The PDK used here is IHP SG13G2 with a modified .lib file: the timing, capacitance and power values were changed, while the .lef, .gds and wire RC files are unchanged. All results below are for the modified .lib, and differ from what the original PDK gives.

==> config.mk <==
export PLATFORM = ihp-sg13g2
export DESIGN_NAME = bs_bp_shading_light_seq
export DESIGN_NICKNAME = d
export VERILOG_FILES = /design/src/rtl/bs_bp_shading_light_seq.sv
export SDC_FILE = /design/constraint.sdc
export NUM_CORES = 1
export LEC_CHECK = 0
export BUFFER_PORTS_ARGS = -buffer_cell sg13g2_buf_2
export CAP_MARGIN = 15
export CORE_ASPECT_RATIO = 0.7
export CORE_UTILIZATION = 51
export CTS_CLUSTER_SIZE = 5
export DETAILED_ROUTE_END_ITERATION = 6
export LIB_FILES = /design/modified/sg13g2_stdcell_typ_1p20V_25C.lib
export PLACE_DENSITY = 0.79
export SLEW_MARGIN = 15
export SYNTH_ARGS = -nofsm -noshare
export SYNTH_HDL_FRONTEND = slang
export SYNTH_SLANG_ARGS = --single-unit
==> constraint.sdc <==
create_clock -name i_clk -period 3.73 [get_ports i_clk]
set_input_delay 0.1865 -clock i_clk [delete_from_list [all_inputs] [get_ports i_clk]]
set_output_delay 0.1865 -clock i_clk [all_outputs]
set_load 0.05 [all_outputs]
==> src/rtl/bs_bp_shading_light_seq.sv <==
// Per-light shading sequencer: walks the light table, time-shares one shading unit,
// and folds the saturated per-light RGB sum plus ambient into one clamped result.
module bs_bp_shading_light_seq #(
    parameter int MAX_L = 8,
    parameter int LEN_N = $clog2(MAX_L + 1),
    parameter int LEN_A = $clog2(MAX_L)
) (
    input  logic                    i_clk,
    input  logic                    i_rstn,
    input  logic                    i_en,
    input  logic        [LEN_N-1:0] i_num_lights,
    input  logic signed [31:0]      i_amb_light     [0:2],
    output logic        [LEN_A-1:0] o_light_rd_addr,
    input  logic signed [31:0]      i_light_rd_data [0:1][0:2],
    output logic signed [31:0]      o_unit_light    [0:1][0:2],
    output logic                    o_unit_en,
    input  logic signed [31:0]      i_unit_light    [0:2],
    input  logic                    i_unit_valid,
    output logic signed [31:0]      o_light         [0:2],
    output logic                    o_busy,
    output logic                    o_valid
);

    typedef enum logic [2:0] {
        S_IDLE,
        S_RD,
        S_LATCH,
        S_ISSUE,
        S_WAIT,
        S_DONE
    } state_t;

    state_t             r_state;
    logic [LEN_N-1:0]   r_count;
    logic [LEN_N-1:0]   r_idx;
    logic signed [31:0] r_amb [0:2];
    logic [15:0]        r_acc [0:2];

    logic [LEN_N-1:0]   w_num;
    logic               w_more;
    logic [15:0]        w_acc_next [0:2];
    logic [31:0]        w_final    [0:2];

    assign w_num  = (i_num_lights > LEN_N'(MAX_L)) ? LEN_N'(MAX_L) : i_num_lights;
    assign w_more = ({1'b0, r_idx} + 1'b1) < {1'b0, r_count};
    assign o_light_rd_addr = (r_state == S_IDLE) ? '0 : r_idx[LEN_A-1:0];

    // The final value is formed from the accumulator as it will be after this
    // cycle's update, so a zero-light request sees ambient plus zero.
    for (genvar c = 0; c < 3; c++) begin : g_ch
        logic        [32:0] w_term;
        logic        [32:0] w_sum;
        logic        [32:0] w_total;
        logic signed [31:0] w_amb_sel;
        logic        [15:0] w_acc_sel;

        assign w_term        = i_unit_light[c][31] ? 33'd0 : {1'b0, i_unit_light[c]};
        assign w_sum         = {17'd0, r_acc[c]} + w_term;
        assign w_acc_next[c] = (w_sum[32:16] != '0) ? 16'hffff : w_sum[15:0];
        assign w_amb_sel     = (r_state == S_IDLE) ? i_amb_light[c] : r_amb[c];
        assign w_acc_sel     = (r_state == S_WAIT) ? w_acc_next[c] : 16'd0;
        assign w_total       = {w_amb_sel[31], w_amb_sel} + {17'd0, w_acc_sel};
        assign w_final[c]    = w_total[32] ? 32'd0 :
                               (w_total[31:16] != '0) ? 32'h0000ffff :
                               {16'd0, w_total[15:0]};
    end

    always_ff @(posedge i_clk) begin
        if (!i_rstn) begin
            r_state   <= S_IDLE;
            r_count   <= '0;
            r_idx     <= '0;
            o_unit_en <= 1'b0;
            o_busy    <= 1'b0;
            o_valid   <= 1'b0;
            for (int c = 0; c < 3; c++) begin
                r_amb[c]           <= '0;
                r_acc[c]           <= '0;
                o_light[c]         <= '0;
                o_unit_light[0][c] <= '0;
                o_unit_light[1][c] <= '0;
            end
        end else begin
            o_unit_en <= 1'b0;
            o_valid   <= 1'b0;
            unique case (r_state)
                S_IDLE: begin
                    if (i_en) begin
                        r_count <= w_num;
                        r_idx   <= '0;
                        o_busy  <= 1'b1;
                        for (int c = 0; c < 3; c++) begin
                            r_amb[c] <= i_amb_light[c];
                            r_acc[c] <= '0;
                        end
                        if (w_num != '0) begin
                            r_state <= S_RD;
                        end else begin
                            r_state <= S_DONE;
                            o_valid <= 1'b1;
                            for (int c = 0; c < 3; c++) o_light[c] <= w_final[c];
                        end
                    end
                end
                S_RD: r_state <= S_LATCH;
                S_LATCH: begin
                    o_unit_light <= i_light_rd_data;
                    o_unit_en    <= 1'b1;
                    r_state      <= S_ISSUE;
                end
                S_ISSUE: r_state <= S_WAIT;
                S_WAIT: begin
                    if (i_unit_valid) begin
                        r_idx <= r_idx + 1'b1;
                        for (int c = 0; c < 3; c++) r_acc[c] <= w_acc_next[c];
                        if (w_more) begin
                            r_state <= S_RD;
                        end else begin
                            r_state <= S_DONE;
                            o_valid <= 1'b1;
                            for (int c = 0; c < 3; c++) o_light[c] <= w_final[c];
                        end
                    end
                end
                S_DONE: begin
                    o_busy  <= 1'b0;
                    r_state <= S_IDLE;
                end
                default: r_state <= S_IDLE;
            endcase
        end
    end

endmodule

==> ihp-sg13g2_excerpts/config.mk <==
# Some lines of ihp-sg13g2/config.mk
# A value set with ?= is a default, which the design's own settings replace.
export DONT_USE_CELLS += \
sg13g2_lgcp_1 \
sg13g2_sighold \
sg13g2_slgcp_1 \
sg13g2_dfrbp_2
export CORE_MARGIN ?= 17.5
export PLACE_DENSITY ?= 0.65
export MIN_ROUTING_LAYER    ?= Metal2
export MAX_ROUTING_LAYER    ?= Metal5
==> ihp-sg13g2_excerpts/tech.lef <==
# Some lines of ihp-sg13g2/lef/sg13g2_tech.lef
LAYER Metal2
  TYPE ROUTING ;
  DIRECTION VERTICAL ;
  PITCH 0.48 ;
  WIDTH 0.20 ;
END Metal2
LAYER Metal3
  TYPE ROUTING ;
  DIRECTION HORIZONTAL ;
  PITCH 0.42 ;
  WIDTH 0.20 ;
END Metal3
LAYER Metal4
  TYPE ROUTING ;
  DIRECTION VERTICAL ;
  PITCH 0.48 ;
  WIDTH 0.20 ;
END Metal4
LAYER Metal5
  TYPE ROUTING ;
  DIRECTION HORIZONTAL ;
  PITCH 0.42 ;
  WIDTH 0.20 ;
END Metal5
# Some lines of ihp-sg13g2/lef/sg13g2_stdcell.lef
SITE CoreSite
  CLASS CORE ;
  SIZE 0.48 BY 3.78 ;
END CoreSite
==> ihp-sg13g2_excerpts/setRC.tcl <==
# Some lines of ihp-sg13g2/setRC.tcl
# Resistance in kohm and capacitance in pF, per um of wire. Final timing uses extracted values instead.
set_layer_rc -layer Metal2 -resistance 2.53519E-03 -capacitance 1.69121E-04
set_layer_rc -layer Metal3 -resistance 1.54329E-03 -capacitance 1.82832E-04
set_layer_rc -layer Metal4 -resistance 6.31424E-04 -capacitance 1.66454E-04
set_layer_rc -layer Metal5 -resistance 6.84051E-04 -capacitance 8.57431E-05
set_wire_rc -signal -resistance 2.07259E-03 -capacitance 1.73072E-04
set_wire_rc -clock -resistance 2.48603E-03 -capacitance 1.44812E-04
==> ihp-sg13g2_excerpts/modified/cells.lib <==
/* modified .lib: these are not the original PDK's values */
/* Excerpt of the modified library that the flow read. It holds, for a selection of cell families,
   the type with the most total area after synthesis of run 1. It also covers part of the worst
   setup path after layout of run 1. Delay tables are given for some arcs of that path, cut to the
   rows and columns near its slews and loads. Of an arc's conditions, only those that set its delay
   on the path are kept. The other tables are samples, cut to their first index points. Other cells,
   attributes and tables are omitted. */
/* /design/modified/sg13g2_stdcell_typ_1p20V_25C.lib (modified) */
library (sg13g2_stdcell_typ_1p20V_25C) {
  delay_model : table_lookup;
  capacitive_load_unit (1,pf);
  leakage_power_unit : "1pW";
  time_unit : "1ns";
  voltage_unit : "1V";
  nom_voltage : 1.2;
  power_lut_template (POWER_7x7ds1) {
    variable_1 : input_transition_time;
    variable_2 : total_output_net_capacitance;
  }
  lu_table_template (TIMING_DELAY_7x7ds1) {
    variable_1 : input_net_transition;
    variable_2 : total_output_net_capacitance;
  }
  power_lut_template (passive_POWER_7x1ds1) {
    variable_1 : input_transition_time;
  }
  cell (sg13g2_a21oi_1) {
    area : 9.072;
    cell_leakage_power : 255.284;
    pin (Y) {
      direction : "output";
      function : "!((A1*A2)+B1)";
      internal_power () {
        related_pin : "B1";
        rise_power (POWER_7x7ds1) {
          index_1 ("0.0186, 0.0966, 0.174");
          index_2 ("0.001, 0.0234");
          values ( \
            "0.0035497, 0.00425793", \
            "0.00345561, 0.00386402", \
            "0.00369936, 0.00374285" \
          );
        }
      }
    }
    pin (A1) {
      direction : "input";
      capacitance : 0.0037674;
    }
    pin (A2) {
      direction : "input";
      capacitance : 0.00381186;
    }
    pin (B1) {
      direction : "input";
      capacitance : 0.00359786;
    }
  }
  cell (sg13g2_a221oi_1) {
    area : 14.5152;
    pin (Y) {
      direction : "output";
      function : "!((A1*A2)+(B1*B2)+C1)";
      timing () {
        related_pin : "C1";
        timing_sense : negative_unate;
        timing_type : combinational;
        when : "(!A1 * !A2 * B1 * !B2)";
        cell_rise (TIMING_DELAY_7x7ds1) {
          index_1 ("0.0186, 0.0966, 0.174");
          index_2 ("0.001, 0.0234");
          values ( \
            "0.0571853, 0.214212", \
            "0.0838794, 0.244569", \
            "0.102734, 0.274712" \
          );
        }
      }
    }
    pin (A1) {
      direction : "input";
      capacitance : 0.00370819;
    }
    pin (A2) {
      direction : "input";
      capacitance : 0.00375309;
    }
    pin (B1) {
      direction : "input";
      capacitance : 0.00365566;
    }
    pin (B2) {
      direction : "input";
      capacitance : 0.00377574;
    }
    pin (C1) {
      direction : "input";
      capacitance : 0.00356988;
    }
  }
  cell (sg13g2_and2_1) {
    area : 9.072;
    cell_leakage_power : 196.782;
    pin (X) {
      direction : "output";
      function : "(A*B)";
      timing () {
        related_pin : "A";
        timing_sense : positive_unate;
        timing_type : combinational;
        cell_rise (TIMING_DELAY_7x7ds1) {
          index_1 ("0.0186, 0.0966, 0.174");
          index_2 ("0.001, 0.0234, 0.039");
          values ( \
            "0.079557, 0.162098, 0.214542", \
            "0.118185, 0.201894, 0.254246", \
            "0.143533, 0.228234, 0.280858" \
          );
        }
      }
    }
    pin (A) {
      direction : "input";
      capacitance : 0.00246628;
    }
    pin (B) {
      direction : "input";
      capacitance : 0.00246004;
    }
  }
  cell (sg13g2_buf_1) {
    area : 7.2576;
    cell_leakage_power : 184.229;
    pin (X) {
      direction : "output";
      function : "A";
    }
    pin (A) {
      direction : "input";
      capacitance : 0.0026708;
    }
  }
  cell (sg13g2_buf_2) {
    area : 9.072;
    pin (X) {
      direction : "output";
      function : "A";
      timing () {
        related_pin : "A";
        timing_sense : positive_unate;
        timing_type : combinational;
        cell_fall (TIMING_DELAY_7x7ds1) {
          index_1 ("0.0966, 0.174");
          index_2 ("0.001, 0.0468");
          values ( \
            "0.103168, 0.169758", \
            "0.128453, 0.197061" \
          );
        }
      }
    }
    pin (A) {
      direction : "input";
      capacitance : 0.00309073;
    }
  }
  cell (sg13g2_dfrbpq_1) {
    area : 48.9888;
    cell_leakage_power : 648.355;
    pin (Q) {
      direction : "output";
      function : "IQ";
      timing () {
        related_pin : "CLK";
        timing_sense : non_unate;
        timing_type : rising_edge;
        cell_rise (TIMING_DELAY_7x7ds1) {
          index_1 ("0.0186, 0.0966");
          index_2 ("0.001, 0.0234");
          values ( \
            "0.204769, 0.290238", \
            "0.253987, 0.34021" \
          );
        }
      }
    }
    pin (CLK) {
      direction : "input";
      capacitance : 0.00268659;
      internal_power () {
        rise_power (passive_POWER_7x1ds1) {
          index_1 ("0.0186, 0.0966, 0.174");
          values ( \
            "0.0123724, 0.0119398, 0.0119693" \
          );
        }
      }
    }
    pin (D) {
      direction : "input";
      capacitance : 0.00137703;
    }
    pin (RESET_B) {
      direction : "input";
      capacitance : 0.00493406;
    }
    ff (IQ,IQN) {
      clear : "RESET_B'";
      clocked_on : "CLK";
      next_state : "D";
    }
  }
  cell (sg13g2_inv_1) {
    area : 5.4432;
    cell_leakage_power : 125.376;
    pin (Y) {
      direction : "output";
      function : "!(A)";
      timing () {
        related_pin : "A";
        timing_sense : negative_unate;
        timing_type : combinational;
        cell_rise (TIMING_DELAY_7x7ds1) {
          index_1 ("0.0186, 0.0966");
          index_2 ("0.001, 0.0234, 0.039");
          values ( \
            "0.0201534, 0.083199, 0.125574", \
            "0.0390367, 0.124831, 0.168895" \
          );
        }
      }
    }
    pin (A) {
      direction : "input";
      capacitance : 0.00352696;
    }
  }
  cell (sg13g2_mux2_1) {
    area : 18.144;
    cell_leakage_power : 325.167;
    pin (X) {
      direction : "output";
      function : "(!S*A0)+(S*A1)";
      timing () {
        related_pin : "S";
        timing_sense : positive_unate;
        timing_type : combinational;
        when : "(!A0 * A1)";
        cell_rise (TIMING_DELAY_7x7ds1) {
          index_1 ("0.0186, 0.0966, 0.174");
          index_2 ("0.001, 0.0234");
          values ( \
            "0.0962386, 0.178681", \
            "0.134963, 0.218108", \
            "0.162691, 0.247152" \
          );
        }
      }
    }
    pin (A0) {
      direction : "input";
      capacitance : 0.00333666;
    }
    pin (A1) {
      direction : "input";
      capacitance : 0.00346153;
    }
    pin (S) {
      direction : "input";
      capacitance : 0.00606037;
    }
  }
  cell (sg13g2_nand2_1) {
    area : 7.2576;
    cell_leakage_power : 147.055;
    pin (Y) {
      direction : "output";
      function : "!(A*B)";
      internal_power () {
        related_pin : "B";
        rise_power (POWER_7x7ds1) {
          index_1 ("0.0186, 0.0966, 0.174");
          index_2 ("0.001, 0.0234");
          values ( \
            "0.00199488, 0.00214576", \
            "0.00183887, 0.00200654", \
            "0.00195784, 0.00194348" \
          );
        }
      }
    }
    pin (A) {
      direction : "input";
      capacitance : 0.00294365;
    }
    pin (B) {
      direction : "input";
      capacitance : 0.00303768;
    }
  }
  cell (sg13g2_nand3_1) {
    area : 9.072;
    pin (Y) {
      direction : "output";
      function : "!(A*B*C)";
      timing () {
        related_pin : "C";
        timing_sense : negative_unate;
        timing_type : combinational;
        cell_fall (TIMING_DELAY_7x7ds1) {
          index_1 ("0.0186, 0.0966, 0.174");
          index_2 ("0.001, 0.0234, 0.039");
          values ( \
            "0.0714389, 0.240641, 0.356804", \
            "0.103616, 0.279704, 0.396489", \
            "0.124861, 0.312729, 0.431052" \
          );
        }
      }
    }
    pin (A) {
      direction : "input";
      capacitance : 0.00293737;
    }
    pin (B) {
      direction : "input";
      capacitance : 0.00306968;
    }
    pin (C) {
      direction : "input";
      capacitance : 0.00303875;
    }
  }
  cell (sg13g2_nor2_1) {
    area : 7.2576;
    cell_leakage_power : 104.484;
    pin (Y) {
      direction : "output";
      function : "!(A+B)";
      timing () {
        related_pin : "A";
        timing_sense : negative_unate;
        timing_type : combinational;
        cell_rise (TIMING_DELAY_7x7ds1) {
          index_1 ("0.0186, 0.0966");
          index_2 ("0.001, 0.0234");
          values ( \
            "0.0364947, 0.150438", \
            "0.0570812, 0.177515" \
          );
        }
      }
    }
    pin (A) {
      direction : "input";
      capacitance : 0.00334475;
    }
    pin (B) {
      direction : "input";
      capacitance : 0.00321097;
    }
  }
  cell (sg13g2_o21ai_1) {
    area : 9.072;
    cell_leakage_power : 277.342;
    pin (Y) {
      direction : "output";
      function : "!((A1+A2)*B1)";
      timing () {
        related_pin : "A2";
        timing_sense : negative_unate;
        timing_type : combinational;
        cell_fall (TIMING_DELAY_7x7ds1) {
          index_1 ("0.0186, 0.0966, 0.174");
          index_2 ("0.001, 0.0234");
          values ( \
            "0.0530852, 0.180459", \
            "0.0844636, 0.2278", \
            "0.101616, 0.26683" \
          );
        }
      }
    }
    pin (A1) {
      direction : "input";
      capacitance : 0.00394471;
    }
    pin (A2) {
      direction : "input";
      capacitance : 0.0039085;
    }
    pin (B1) {
      direction : "input";
      capacitance : 0.00375527;
    }
  }
  cell (sg13g2_or2_1) {
    area : 9.072;
    cell_leakage_power : 217.152;
    pin (X) {
      direction : "output";
      function : "(A+B)";
    }
    pin (A) {
      direction : "input";
      capacitance : 0.00261688;
    }
    pin (B) {
      direction : "input";
      capacitance : 0.00243495;
    }
  }
  cell (sg13g2_or4_1) {
    area : 14.5152;
    pin (X) {
      direction : "output";
      function : "(A+B+C+D)";
      timing () {
        related_pin : "B";
        timing_sense : positive_unate;
        timing_type : combinational;
        cell_fall (TIMING_DELAY_7x7ds1) {
          index_1 ("0.0186, 0.0966, 0.174");
          index_2 ("0.0234, 0.039");
          values ( \
            "0.297766, 0.343539", \
            "0.327385, 0.373358", \
            "0.350046, 0.396281" \
          );
        }
      }
    }
    pin (A) {
      direction : "input";
      capacitance : 0.00274312;
    }
    pin (B) {
      direction : "input";
      capacitance : 0.00264698;
    }
    pin (C) {
      direction : "input";
      capacitance : 0.00261225;
    }
    pin (D) {
      direction : "input";
      capacitance : 0.00252523;
    }
  }
  cell (sg13g2_tiehi) {
    area : 7.2576;
    cell_leakage_power : 76.6473;
    pin (L_HI) {
      direction : "output";
      function : "1";
    }
  }
  cell (sg13g2_xnor2_1) {
    area : 14.5152;
    cell_leakage_power : 397.325;
    pin (Y) {
      direction : "output";
      function : "!(A^B)";
      timing () {
        related_pin : "A";
        timing_sense : positive_unate;
        timing_type : combinational;
        when : "B";
        cell_fall (TIMING_DELAY_7x7ds1) {
          index_1 ("0.0186, 0.0966, 0.174");
          index_2 ("0.001, 0.0234");
          values ( \
            "0.0882793, 0.208258", \
            "0.13235, 0.252581", \
            "0.161416, 0.282239" \
          );
        }
      }
    }
    pin (A) {
      direction : "input";
      capacitance : 0.0069148;
    }
    pin (B) {
      direction : "input";
      capacitance : 0.00625862;
    }
  }
}
# results with the modified .lib
-- Yosys cells after proc, flatten, opt, wreduce, memory -nomap -nowiden
Memory sizes are Yosys's and may differ from the RTL's.
Index checks and enable logic that the tools add are counted.
- register bits after elaboration: 302
- memory bits (writable): 144
- input port bits: 392
- output and inout bits: 294
- word-level logic and storage cells: 119
- memories kept: 2
- add/subtract/negate cells: 8
- order comparisons: 2
- equal/unequal tests: 9
- mux-type cells: 59
- bitwise operators: 9
- reductions and logical operators: 15
- memories (name ; depth ; bits a word ; rd ports ; clocked after memory_dff ; write ports ; RTL line ; RTL):
    r_amb ; 3 ; 32 ; 3 ; 0 ; 3 ; 36 ; logic signed [31:0] r_amb [0:2];
    r_acc ; 3 ; 16 ; 3 ; 0 ; 3 ; 37 ; logic [15:0] r_acc [0:2];
- operators with widths (cell ; number):
    96-bit two-way mux ; 4
    16-bit two-way mux ; 18
    32-bit two-way mux ; 6
    96-bit case mux with 2 select lines ; 1
    32-bit by 17-bit adder with 33-bit output ; 3
    16-bit by 31-bit adder with 32-bit output ; 3
    31-bit two-way mux ; 3
    17-bit nonzero test ; 3
    16-bit nonzero test ; 3
    1-bit two-way mux ; 15
    3-bit two-way mux ; 5
    3-bit case mux with 5 select lines ; 1
    4-bit two-way mux ; 3
    1-bit bitwise OR ; 9
    2-bit inequality test (second input constant) ; 4
    4-bit case mux with 2 select lines ; 1
    3-bit by 2-bit == test with 1-bit output (second input constant) ; 2
    3-bit == test (second input constant) ; 2
    2-bit AND reduction ; 3
    4-bit by 1-bit adder with 5-bit output (second input constant) ; 1
    5-bit by 4-bit < comparator with 1-bit output ; 1
    5-bit AND reduction ; 1
    4-bit by 1-bit adder with 4-bit output (second input constant) ; 1
    4-bit greater-than comparator (second input constant) ; 1
    other kinds (6) ; 8

-- Logic depth before layout (Yosys ltp)
Gate-level depths: netlist of run 1.
- depth after elaboration: 12
- gate-level depth with buffers: 30
- depth with buffers taken out: 18

-- Worst setup path after synthesis of run 1
No wires, ideal clock.
- path kind: reg-to-reg
- from: memory r_acc[0][2]
- to: register o_light[68] in the netlist's numbering
- setup time: 0.157 ns
- arrival: 3.619 ns
- required time: 3.573 ns
- setup slack: -0.046 ns
- cell stages (with the launch flop): 26
- path buffers: 7
- clock period less this slack: 3.776 ns
- cell sequence: dfrbpq_1 > buf_8 > a22oi_1 > nand3_1 > buf_4 > a22oi_1 > buf_8 > a21oi_2 > o21ai_1 > a221oi_1 > or4_1 > nor4_2 > and2_1 > buf_8 > a21o_2 > buf_8 > nand3_1 > o21ai_1 > nand2_2 > a22oi_1 > a22oi_1 > o21ai_1 > buf_4 > buf_8 > o21ai_1 > or2_1
- RTL lines (element ; RTL line ; RTL):
    from (decl) ; 37 ;
    to (signal, indexed assignment) ; 79 ; o_light[c] <= '0;
    to (decl) ; 19 ; output logic signed [31:0] o_light [0:2],

-- Use of the excerpt's cells after synthesis of run 1
- instances and area (cell ; number ; area of all instances (um^2)):
    dfrbpq_1 ; 398 ; 19497.5
    a21oi_1 ; 481 ; 4363.6
    nand2_1 ; 561 ; 4071.5
    o21ai_1 ; 419 ; 3801.2
    buf_1 ; 373 ; 2707.1
    xnor2_1 ; 121 ; 1756.3
    nand3_1 ; 193 ; 1750.9
    nor2_1 ; 187 ; 1357.2
    mux2_1 ; 58 ; 1052.4
    a221oi_1 ; 54 ; 783.8
    and2_1 ; 82 ; 743.9
    inv_1 ; 92 ; 500.8
    or2_1 ; 55 ; 499.0
    buf_2 ; 42 ; 381.0
    or4_1 ; 15 ; 217.7
    tiehi ; 1 ; 7.3
    types not in the excerpt (22) ; 514 ; 5914.2
    total ; 3646 ; 49405.4

-- Worst setup path after layout of run 1, arc by arc
With extracted wires. A load is pins plus wire; the timer also models wire resistance, so a delay can differ from the table's value at that load.
- path kind: reg-to-reg
- launch clock arrival: 0.3671 ns
- arcs (cell ; timing arc ; transitions ; wire delay to the input (ns) ; input transition (ns) ; fanout ; load (pF) ; arc delay (ns) ; output arrival (ns)):
    dfrbpq_1 ; CLK to Q ; rise to rise ; 0.0000 ; 0.0229 ; 3 ; 0.0171 ; 0.2688 ; 0.6359
    a22oi_1 ; A2 to Y ; rise to fall ; 0.0003 ; 0.1013 ; 2 ; 0.0126 ; 0.1249 ; 0.7611
    o21ai_1 ; A1 to Y ; fall to rise ; 0.0002 ; 0.0936 ; 2 ; 0.0133 ; 0.2458 ; 1.0071
    buf_1 ; A to X ; rise to rise ; 0.0002 ; 0.2194 ; 1 ; 0.0065 ; 0.1368 ; 1.1440
    nand3_1 ; C to Y ; rise to fall ; 0.0001 ; 0.0448 ; 1 ; 0.0042 ; 0.1068 ; 1.2509
    nand3_1 ; A to Y ; fall to rise ; 0.0000 ; 0.0901 ; 3 ; 0.0131 ; 0.1139 ; 1.3648
    nand4_1 ; D to Y ; rise to fall ; 0.0002 ; 0.0952 ; 1 ; 0.0054 ; 0.1802 ; 1.5452
    buf_2 ; A to X ; fall to fall ; 0.0001 ; 0.1469 ; 2 ; 0.0150 ; 0.1403 ; 1.6856
    a21oi_2 ; A2 to Y ; fall to rise ; 0.0001 ; 0.0412 ; 1 ; 0.0090 ; 0.0776 ; 1.7633
    mux2_2 ; S to X ; rise to fall ; 0.0001 ; 0.0618 ; 4 ; 0.0325 ; 0.2761 ; 2.0395
    o21ai_1 ; A1 to Y ; fall to rise ; 0.0012 ; 0.0992 ; 1 ; 0.0118 ; 0.2344 ; 2.2752
    buf_2 ; A to X ; rise to rise ; 0.0002 ; 0.2019 ; 4 ; 0.0207 ; 0.1649 ; 2.4403
    nand2_2 ; A to Y ; rise to fall ; 0.0001 ; 0.0608 ; 2 ; 0.0123 ; 0.0834 ; 2.5237
    xnor2_1 ; A to Y ; fall to fall ; 0.0002 ; 0.0668 ; 2 ; 0.0110 ; 0.1690 ; 2.6929
    a221oi_1 ; C1 to Y ; fall to rise ; 0.0002 ; 0.1035 ; 1 ; 0.0105 ; 0.1542 ; 2.8473
    a22oi_1 ; A1 to Y ; rise to fall ; 0.0002 ; 0.1866 ; 2 ; 0.0148 ; 0.1653 ; 3.0128
    o21ai_1 ; A1 to Y ; fall to rise ; 0.0003 ; 0.1236 ; 1 ; 0.0149 ; 0.2746 ; 3.2876
    buf_2 ; A to X ; rise to rise ; 0.0004 ; 0.2434 ; 2 ; 0.0177 ; 0.1701 ; 3.4581
    mux2_1 ; S to X ; rise to rise ; 0.0005 ; 0.0566 ; 1 ; 0.0050 ; 0.1299 ; 3.5884
    o21ai_1 ; A2 to Y ; rise to fall ; 0.0000 ; 0.0475 ; 1 ; 0.0033 ; 0.0787 ; 3.6671
    or4_1 ; B to X ; fall to fall ; 0.0000 ; 0.0607 ; 3 ; 0.0274 ; 0.3250 ; 3.9921
    buf_8 ; A to X ; fall to fall ; 0.0008 ; 0.1282 ; 6 ; 0.0417 ; 0.1323 ; 4.1252
    buf_8 ; A to X ; fall to fall ; 0.0006 ; 0.0358 ; 2 ; 0.0132 ; 0.0800 ; 4.2058
    o21ai_1 ; A1 to Y ; fall to rise ; 0.0002 ; 0.0224 ; 1 ; 0.0067 ; 0.1461 ; 4.3522
    nand2_1 ; A to Y ; rise to fall ; 0.0001 ; 0.1426 ; 1 ; 0.0040 ; 0.0966 ; 4.4489
- arrival: 4.4489 ns
- required time: 3.9400 ns
- setup slack: -0.5089 ns

# results with the modified .lib
==> results.tsv, run 1 <==
metric	value	unit
drc	0	
wl	167	mm
grt_max_degree	17	
synthToLayoutAreaGrowth	42.2	%
worst-endpoint-arrival	4.45	ns
fin_util	0.735	
drt_iter0_markers	3064	
crit_required	3.94	ns
clk_latency	0.38	ns
initial_utilization	0.517	
cp_top_family	compound AO/OA/AOI/OAI gates	
clk_path_buf_depth	3	
core-area	95500	sq um
grt_use_total	0.172	
cts_max_level	4	
pre_cts_ws	-0.444	ns
slew_headroom	0.782	
status	finished, violations left	
io_buffers	637	
fillers	4271	
failed_checks	max-fanout violations, negative setup slack	
layout-drive-gt1-share	0.171	
path_buf_inv	6	
final_nets	5855	
drv_fanout	1	
post-synth-top-area-cell	dfrbpq_1	
finalSetupViolations	48	
gp_congestion	0.589	
drv_cap	0	
setup_slack	-0.509	ns
die_w	407	um
irDropWorstVdd	0.00533	V
rows	68	
path_class	reg -> reg	
seq_area_frac_synth	0.395	
yosysMostFrequentCell	nand2_1	
path_common_cell	o21ai_1	
fmax	0.236	GHz
whs	0.0460	ns
powerDensity	228	nW/um^2
postSynthCellCount	3646	
dp.cells	4999	
synth_flop_cell	dfrbpq_1	
yosys.cell_types.count	38	
insertedDiodeCount	0	
wl_metal2	79.0	mm
yosysTopAreaCellShare	0.395	
synthTopCellsByArea	dfrbpq_1 (39%), a21oi_1 (8.8%), nand2_1 (8.2%)	
antenna_found_initial	1	
total_leakage_power	3140	nW
antenna_left	0	
period_share	1.14	
cts.sinks	398	
cts_root_buffer	buf_16	
crit_chain	a22oi_1 -> o21ai_1 -> buf_1 -> nand3_1 -> nand3_1 -> nand4_1 -> buf_2 -> a21oi_2 -> mux2_2 -> o21ai_1 -> buf_2 -> nand2_2 -> xnor2_1 -> a221oi_1 -> a22oi_1 -> o21ai_1 -> buf_2 -> mux2_1 -> o21ai_1 -> or4_1 -> buf_8 -> buf_8 -> o21ai_1 -> nand2_1	
wire_per_inst	30.5	um
critical_path_peak_fanout	6	
fp.dieH	295	um
post-route-min-period	4.24	ns
cp-start-kind	flip-flop	
crit_path_top_delay_cell	or4_1	
taps	0	
hp-class	in -> reg	
ys_ff_latch	398	
grt_pass1_vias	33300	
skew	0.0220	ns
instances_no_fill	5462	
final-hold-violation-count	0	
ioPinCount	686	
dpl.hpwl	121	mm
synth_area	49400	sq um
grt_pass1_wl	243	mm
wl_metal4	17.6	mm
cts_buffers	97	
cts_tree	built	
grt_overflow	0	
slowest_delay	0.32	ns
top_layer	Metal5	
die_area	120000	sq um
vias	34200	
maxSlewViolCount	0	
firstDrtPassIters	5	
dr_wl_metal3	69.6	mm
drt-vias-per-instance	6.27	
synthTopCellsByCount	nand2_1 (561), a21oi_1 (481), o21ai_1 (419), dfrbpq_1 (398), buf_1 (373)	
end_kind	flip-flop	
worstMarginPinSlew	0.547	ns
avgSynthCellArea	13.6	sq um
ys_warn_count	1	
rsz0062_at_grt	true	
clkTransAtPathRegs	0.02	ns
-- state kept, by name (all words and copies together), names as in the netlist --
register,count
o_valid,1
r_idx,4
o_unit_en,1
o_unit_light,192
o_light,48
r_acc,48
o_busy,1
r_count,4
r_amb,96
r_state,3
-- placed cells by master, fill, tap and decap left out, drive strengths merged, types with 82 or more instances in the layout --
cell,Yosys,layout
a21o,82,82
buf,442,1565
nand3,193,193
dfrbpq,398,398
and2,82,82
inv,92,92
xnor2,121,121
nor2,188,188
nand2,564,564
tiehi,1,398
dlygate4sd3,0,249
a21oi,486,486
o21ai,419,419
-- area by class of cell --
class | count | area [sq um] | share of cell area
repair buffers | 1716 | 16400 | 0.234
flip-flops and latches | 398 | 19500 | 0.278
clock buffers | 98 | 4410 | 0.0629
inverters | 92 | 503 | 0.00716
multi-input cells | 2712 | 26100 | 0.372
tie cells | 446 | 3240 | 0.0461
-- worst min-delay path, cell delays in order --
cell	delay (ns)
buf_2	0.06
nand2_1	0.05
a21oi_1	0.06
-- worst paths after layout --
path / startpoint / end / slack (ns) / cells past startpoint
worst max-delay path: r_acc[0][33]$_SDFFCE_PN0P_ / o_light[13]$_SDFFE_PN0P_ / -0.51 / 24
worst min-delay path: i_light_rd_data[144] / o_unit_light[144]$_SDFFE_PN0P_ / 0.05 / 3
worst max register to register: r_acc[0][33]$_SDFFCE_PN0P_ / o_light[13]$_SDFFE_PN0P_ / -0.51 / 24
worst min register to register: o_light[47]$_SDFFE_PN0P_ / o_light[47]$_SDFFE_PN0P_ / 0.37 / 2
-- through the flow --
| step | area [sq um] | total power (W) | TNS [ns] |
|---|---|---|---|
| global route | 70200 | 0.0164 | -23.60 |
| floorplan | 52600 | 0.00835 | -0.0604 |
| CTS | 69600 | 0.0158 | -4.79 |
| finish | 70200 | 0.0160 | -14.65 |
| detailed placement | 60400 | 0.00912 | -13.87 |
| global placement | 60400 | 0.00908 | -4.91 |
-- kinds of logic (layout without fill, tap and decap cells) --
| kind of cell | count (synthesis) | after routing | share of synthesized area |
|---|---|---|---|
| AO/OA/AOI/OAI | 1109 | 1109 | 0.219 |
| XOR/XNOR | 147 | 147 | 0.0432 |
| buffers and inverters | 534 | 1906 | 0.0820 |
| flip-flops | 398 | 398 | 0.395 |
| multiplexers | 58 | 58 | 0.0213 |
| other | 2 | 446 | 0.000294 |
| AND/OR/NAND/NOR | 1398 | 1398 | 0.240 |
-- layer usage --
metal   global-route usage  up-vias
Metal3               0.263     2156
Metal2               0.411    16000
Metal4              0.0283       59
Metal5            0.000707        -
Metal1                   -    16000
-- power breakdown --
| group | internal, W | switching, W |
|---|---|---|
| combinational | 0.00104 | 0.00150 |
| clock | 0.00479 | 0.00176 |
| sequential | 0.00681 | 0.000106 |
| total | 0.0126 | 0.00337 |
-- what timing repair did --
action                                  4_1_cts  5_1_grt
pin swaps                                   103       93
setup buffers                                70       50
endpoints found under the hold margin       244        4
hold buffers                                245        4
endpoints found under the setup margin       48       48
gates resized for setup                      45       47
Power figures use the tool's default switching activity.
==> run 2: changes to the inputs <==
BUFFER_PORTS_ARGS = -buffer_cell sg13g2_buf_4   (was -buffer_cell sg13g2_buf_2)
# results with the modified .lib
==> run 2 against run 1 <==
  * The flow still finishes with violations (max-fanout violations, negative setup slack)
  * Hold slack gained 0.0028 ns
  * Register-to-register slack gained 0.13 ns
  * Total power grew 1.5%
  * Worst setup slack gained 0.13 ns
  * Sequential power is essentially flat
  * Global-route usage grew 0.27 points
  * Sequential share of layout area shrank 1.4 points
  * Clock skew shrank 0.0063 ns
  * Largest cell class unchanged
==> results.tsv, run 2 (synthesis gave the netlist of run 1 again) <==
metric	value	unit	change
power	0.0163	W	+1.5%
gp_congestion	0.568		-3.5%
post-route-min-period	4.11	ns	-0.127 ns
clkTransAtPathRegs	0.02	ns	about the same
die_area	120000	sq um	unchanged
worst-endpoint-arrival	4.30	ns	-0.15 ns
wl	168	mm	+0.96%
final_common_cell	buf_1		
final-hold-violation-count	0		unchanged
total_leakage_power	3040	nW	-3.2%
cts_buffers	97		unchanged
cp-start-kind	flip-flop		
finalSetupViolations	48		unchanged
largest_reg_flops	192		unchanged
die_w	407	um	unchanged
cts.sinks	398		unchanged
firstDrtPassIters	5		unchanged
antenna_left	0		unchanged
status	finished, violations left		
ioPinCount	686		unchanged
wl_metal4	16.4	mm	-7.2%
grt_pass1_vias	32900		-1.1%
irDropWorstVdd	0.00617	V	+16%
cts_root_buffer	buf_16		
drv_fanout	1		unchanged
drt-vias-per-instance	6.19		-1.2%
core-area	95500	sq um	unchanged
rrSetupSlack	-0.38	ns	+0.13 ns
grt_pass1_wl	245	mm	+0.80%
rows	68		unchanged
critical_path_peak_fanout	4		-2
slew_headroom	0.757		-0.0244
dpl.hpwl	124	mm	+2.0%
layout-drive-gt1-share	0.172		+0.00133
fin_tns_setup	-13.46	ns	+1.19 ns
cts_max_level	4		unchanged
end_kind	flip-flop		
crit_required	3.92	ns	-0.02 ns
grt_max_degree	17		unchanged
period_share	1.10		-0.0342
worstMarginPinSlew	0.608	ns	+0.0613 ns
grt_overflow	0		unchanged
fillers	3861		-9.6%
wl_metal2	80.7	mm	+2.2%
setup_slack	-0.382	ns	+0.127 ns
top_register	o_unit_light		
initial_utilization	0.517		unchanged
maxSlewViolCount	0		unchanged
powerDensity	219	nW/um^2	-3.7%
fp.dieH	295	um	unchanged
whs	0.0488	ns	+0.00280 ns
failed_checks	max-fanout violations, negative setup slack		
wire_per_inst	30.8	um	+0.78%
fmax	0.243	GHz	+3.1%
layout_common_cells	buf_1 (701), buf_4 (656), nand2_1 (552)		
reg_top3	o_unit_light (192), r_amb (96)		
clk_latency	0.38	ns	about the same
drv_cap	0		unchanged
regArea	19500	sq um	about the same
fin_util	0.776		+0.0402
clk_path_buf_depth	3		unchanged
multiInputGateArea	26200	sq um	+0.10%
hp-class	in -> reg		
dr_wl_metal3	70.8	mm	+1.7%
final_nets	5865		+0.17%
drt_iter0_markers	3257		+6.3%
rsz0062_at_grt	true		
drc	0		unchanged
synthToLayoutAreaGrowth	49.9	%	
skew	0.0157	ns	-0.00630 ns
path_class	reg -> reg		
antenna_found_initial	2		+1
grt_use_total	0.175		+0.00272
cts_tree	built		
pre_cts_ws	-0.328	ns	+0.116 ns
vias	33900		-1.1%
taps	0		unchanged
insertedDiodeCount	0		unchanged
io_buffers	637		unchanged
[run 2: through the flow]
stage                     area, sq um  instances
after detailed placement        64100       5024
after floorplan                 52600       4090
after CTS                       73600       5441
after global placement          64100       5024
after global routing            74100       5472
final                           74100       5472
[run 2: what timing repair did]
item                                    4_1_cts  5_1_grt
setup buffers                                55       33
hold endpoints to repair                    268        1
hold buffers                                267        1
endpoints found under the setup margin       48       48
resized for setup                            59       37
pin swaps                                   108       80
[run 2: path summary, 6_finish.rpt]
kind,start,end,cells after the start
setup / recovery,r_acc[0][33]$_SDFFCE_PN0P_,o_light[3]$_SDFFE_PN0P_,24
hold / removal,i_amb_light[70],r_amb[0][6]$_SDFFCE_PN0P_,3
setup reg to reg,r_acc[0][33]$_SDFFCE_PN0P_,o_light[3]$_SDFFE_PN0P_,24
hold reg to reg,r_amb[0][14]$_SDFFCE_PN0P_,r_amb[0][14]$_SDFFCE_PN0P_,2
[run 2: final cells by class]
class / instances / area share
inverter: 92 / 0.00679
timing repair buffer: 1726 / 0.273
clock buffer: 98 / 0.0596
sequential: 398 / 0.264
tie: 446 / 0.0437
multi-input combinational: 2712 / 0.353
[run 2: per-layer routing]
metal | up-vias | GRT usage | part of all wire
Metal2 | 15900 | 0.423 | 0.48
Metal1 | 16000 | - | -
Metal4 | 53 | 0.0221 | 0.097
Metal5 | - | 0.000537 | 0.0035
Metal3 | 1926 | 0.268 | 0.42
[run 2: where the power goes]
| part | internal (W) | switching (W) |
|---|---|---|
| registers | 0.00681 | 0.000111 |
| logic | 0.00123 | 0.00150 |
| clock network | 0.00479 | 0.00181 |
| total | 0.0128 | 0.00342 |
[run 2: worst max-delay path, stage by stage (launching register included)]
cell and delay, ns:
dfrbpq_2 0.26, a22oi_1 0.10, o21ai_1 0.25, buf_2 0.16, a221oi_1 0.12, buf_1 0.12
or2_1 0.15, a221oi_1 0.19, buf_1 0.13, and2_1 0.12, a221oi_1 0.09, nor4_2 0.13
buf_2 0.15, mux2_1 0.24, nor3_2 0.12, o21ai_1 0.12, a22oi_1 0.25, o21ai_1 0.17
buf_2 0.13, mux2_1 0.17, o21ai_1 0.08, or4_1 0.31, buf_2 0.14, o21ai_1 0.16
nand2_1 0.10
==> run 3: changes to the inputs <==
==> constraint.sdc (replaced) <==
create_clock -name i_clk -period 3.73 [get_ports i_clk]
set_input_delay 1.119 -clock i_clk [delete_from_list [all_inputs] [get_ports i_clk]]
set_output_delay 1.119 -clock i_clk [all_outputs]
set_load 0.05 [all_outputs]
# results with the modified .lib
==> run 3 against run 2 <==
  * The flow still finishes with violations (max-fanout violations, negative setup slack)
  * Fmax shrank 13%
  * Non-clock buffer count shrank 34
  * Sequential share of layout area grew 0.82 points
  * Critical path depth is the same
  * Critical path type is now in -> reg
  * Largest cell class unchanged
==> results.tsv, run 3 (synthesis gave the netlist of run 1 again) <==
metric	value	unit	change
fmax	0.212	GHz	-13%
regArea	19500	sq um	-0.15%
path_class	in -> reg		
clk_path_buf_depth	3		unchanged
powerDensity	223	nW/um^2	+1.8%
critical_path_peak_fanout	8		+4
cts_root_buffer	buf_16		
crit_path_top_delay_cell	a221oi_1		
die_area	120000	sq um	unchanged
taps	0		unchanged
grt_max_degree	17		unchanged
layout_common_cells	buf_1 (906), buf_4 (652), nand2_1 (547)		
hp-class	reg -> reg		
drv_cap	0		unchanged
die_w	407	um	unchanged
vias	32600		-3.7%
layout-drive-gt1-share	0.177		+0.00457
top_usage_layer	Metal2		
use_metal3	0.263		-0.00573
final-hold-violation-count	0		unchanged
worst-endpoint-arrival	4.93	ns	+0.63 ns
antenna_left	0		unchanged
largest_reg_flops	192		unchanged
power	0.0160	W	-1.4%
crit_start	i_unit_light[95]		
cp_top_family	compound AO/OA/AOI/OAI gates		
place_area	65800	sq um	+2.6%
top_register	o_unit_light		
worstHoldStart	o_light[36]$_SDFFE_PN0P_		
multiInputGateArea	26200	sq um	about the same
wire_per_inst	28.9	um	-6.1%
initial_utilization	0.517		unchanged
cts_buffers	97		unchanged
worstMarginPinSlew	0.583	ns	-0.0256 ns
grtUsagemetal2	0.390		-0.0335
reg_top3	o_unit_light (192), r_amb (96)		
final_nets	5831		-0.58%
skew	0.0243	ns	+0.00863 ns
insertedDiodeCount	0		unchanged
fp.dieH	295	um	unchanged
fin_util	0.751		-0.0245
firstDrtPassIters	5		unchanged
core-area	95500	sq um	unchanged
cp-start-kind	input pin		
gp_congestion	0.580		+2.1%
rows	68		unchanged
rr_startpoint	r_acc[0][13]$_SDFFCE_PN0P_		
end_kind	flip-flop		
crit_required	3.94	ns	+0.02 ns
antenna_found_initial	0		-2
cts_tree	built		
wl	157	mm	-6.6%
setup_slack	-0.984	ns	-0.602 ns
crit_chain	buf_4 -> nor2_1 -> nand4_1 -> and3_1 -> o21ai_1 -> a22oi_1 -> a21oi_2 -> mux2_1 -> nor4_2 -> buf_2 -> nand3b_1 -> a221oi_1 -> nor2b_2 -> o21ai_1 -> nand2_2 -> buf_1 -> a21oi_2 -> a22oi_1 -> o21ai_1 -> buf_4 -> a21oi_2 -> buf_8 -> buf_16 -> or2_1		
fillers	4373		+13%
status	finished, violations left		
maxSlewViolCount	0		unchanged
drt-vias-per-instance	6.00		-3.1%
ioPinCount	686		unchanged
drc	0		unchanged
dpl.hpwl	127	mm	+2.7%
rsz0062_at_grt	true		
failed_checks	max-fanout violations, negative setup slack		
drv_fanout	1		unchanged
grt_overflow	0		unchanged
irDropWorstVdd	0.00632	V	+2.4%
io_buffers	637		unchanged
final_common_cell	buf_1		
clk_latency	0.38	ns	about the same
fin_tns_setup	-40.40	ns	-26.93 ns
synthToLayoutAreaGrowth	45.2	%	
path_buf_inv	6		unchanged
post-route-min-period	4.71	ns	+0.602 ns
grt_pass1_vias	32000		-2.8%
clkTransAtPathRegs	0.02	ns	about the same
period_share	1.26		+0.161
cts.sinks	398		unchanged
drt_iter0_markers	2734		-16%
grt_use_total	0.163		-0.0120
slowest_delay	0.27	ns	-0.04 ns
metal4_usage	0.00874		-0.0134
cts_max_level	4		unchanged
grt_pass1_wl	231	mm	-5.9%
total_leakage_power	3030	nW	-0.27%
slew_headroom	0.768		+0.0102
finalSetupViolations	48		unchanged
pre_cts_ws	-1.28	ns	-0.950 ns
stdcell_area	71700	sq um	-3.2%
run 3: worst register-to-register path, stage delays in order (launching register included):
cell,delay (ns)
dfrbpq_1,0.31
xor2_1,0.18
nand4_1,0.18
and3_1,0.18
o21ai_1,0.23
a22oi_1,0.21
a21oi_2,0.13
mux2_1,0.23
nor4_2,0.25
buf_2,0.20
nand3b_1,0.20
a221oi_1,0.27
nor2b_2,0.07
o21ai_1,0.25
nand2_2,0.16
buf_1,0.12
a21oi_2,0.12
a22oi_1,0.12
o21ai_1,0.16
buf_4,0.19
a21oi_2,0.06
buf_8,0.11
buf_16,0.09
or2_1,0.11
run 3: final timing paths:
check / end / slack (ns) / depth (start not counted)
worst min register to register: o_light[36]$_SDFFE_PN0P_ / 0.38 / 2
worst max register to register: o_light[73]$_SDFFE_PN0P_ / -0.55 / 23
worst max-delay path: o_light[73]$_SDFFE_PN0P_ / -0.98 / 24
worst min-delay path: o_light[36]$_SDFFE_PN0P_ / 0.38 / 2
run 3: area by class of cell:
type                    count  area share
multi-input cells        2712       0.365
clock buffers              98      0.0615
repair buffers           1692       0.249
inverters                  92     0.00698
tie cells                 446      0.0451
flip-flops and latches    398       0.272
run 3: timing repair:
| action | CTS | global route |
|---|---|---|
| pin swaps | 104 | 83 |
| hold buffers | 0 | 0 |
| setup buffers | 91 | 35 |
| endpoints found under the setup margin | 50 | 54 |
| resized for setup | 48 | 50 |
run 3: per-layer routing:
| metal | up-vias | wire (um) |
|---|---|---|
| Metal2 | 15200 | 76400 |
| Metal5 | - | 315 |
| Metal1 | 15900 | - |
| Metal4 | 25 | 11600 |
| Metal3 | 1491 | 68900 |
run 3: power by group:
part / switching [W] / internal (W)
combinational: 0.00146 / 0.00113
clock: 0.00173 / 0.00479
sequential: 0.000105 / 0.00681
run 3: per-stage QoR:
step,cells,hold WS (ns)
3_3_place_gp,5235,0.362
2_1_floorplan,4090,0.353
6_report,5438,0.376
3_5_place_dp,5235,0.368
5_1_grt,5438,0.393
4_1_cts,5420,0.379
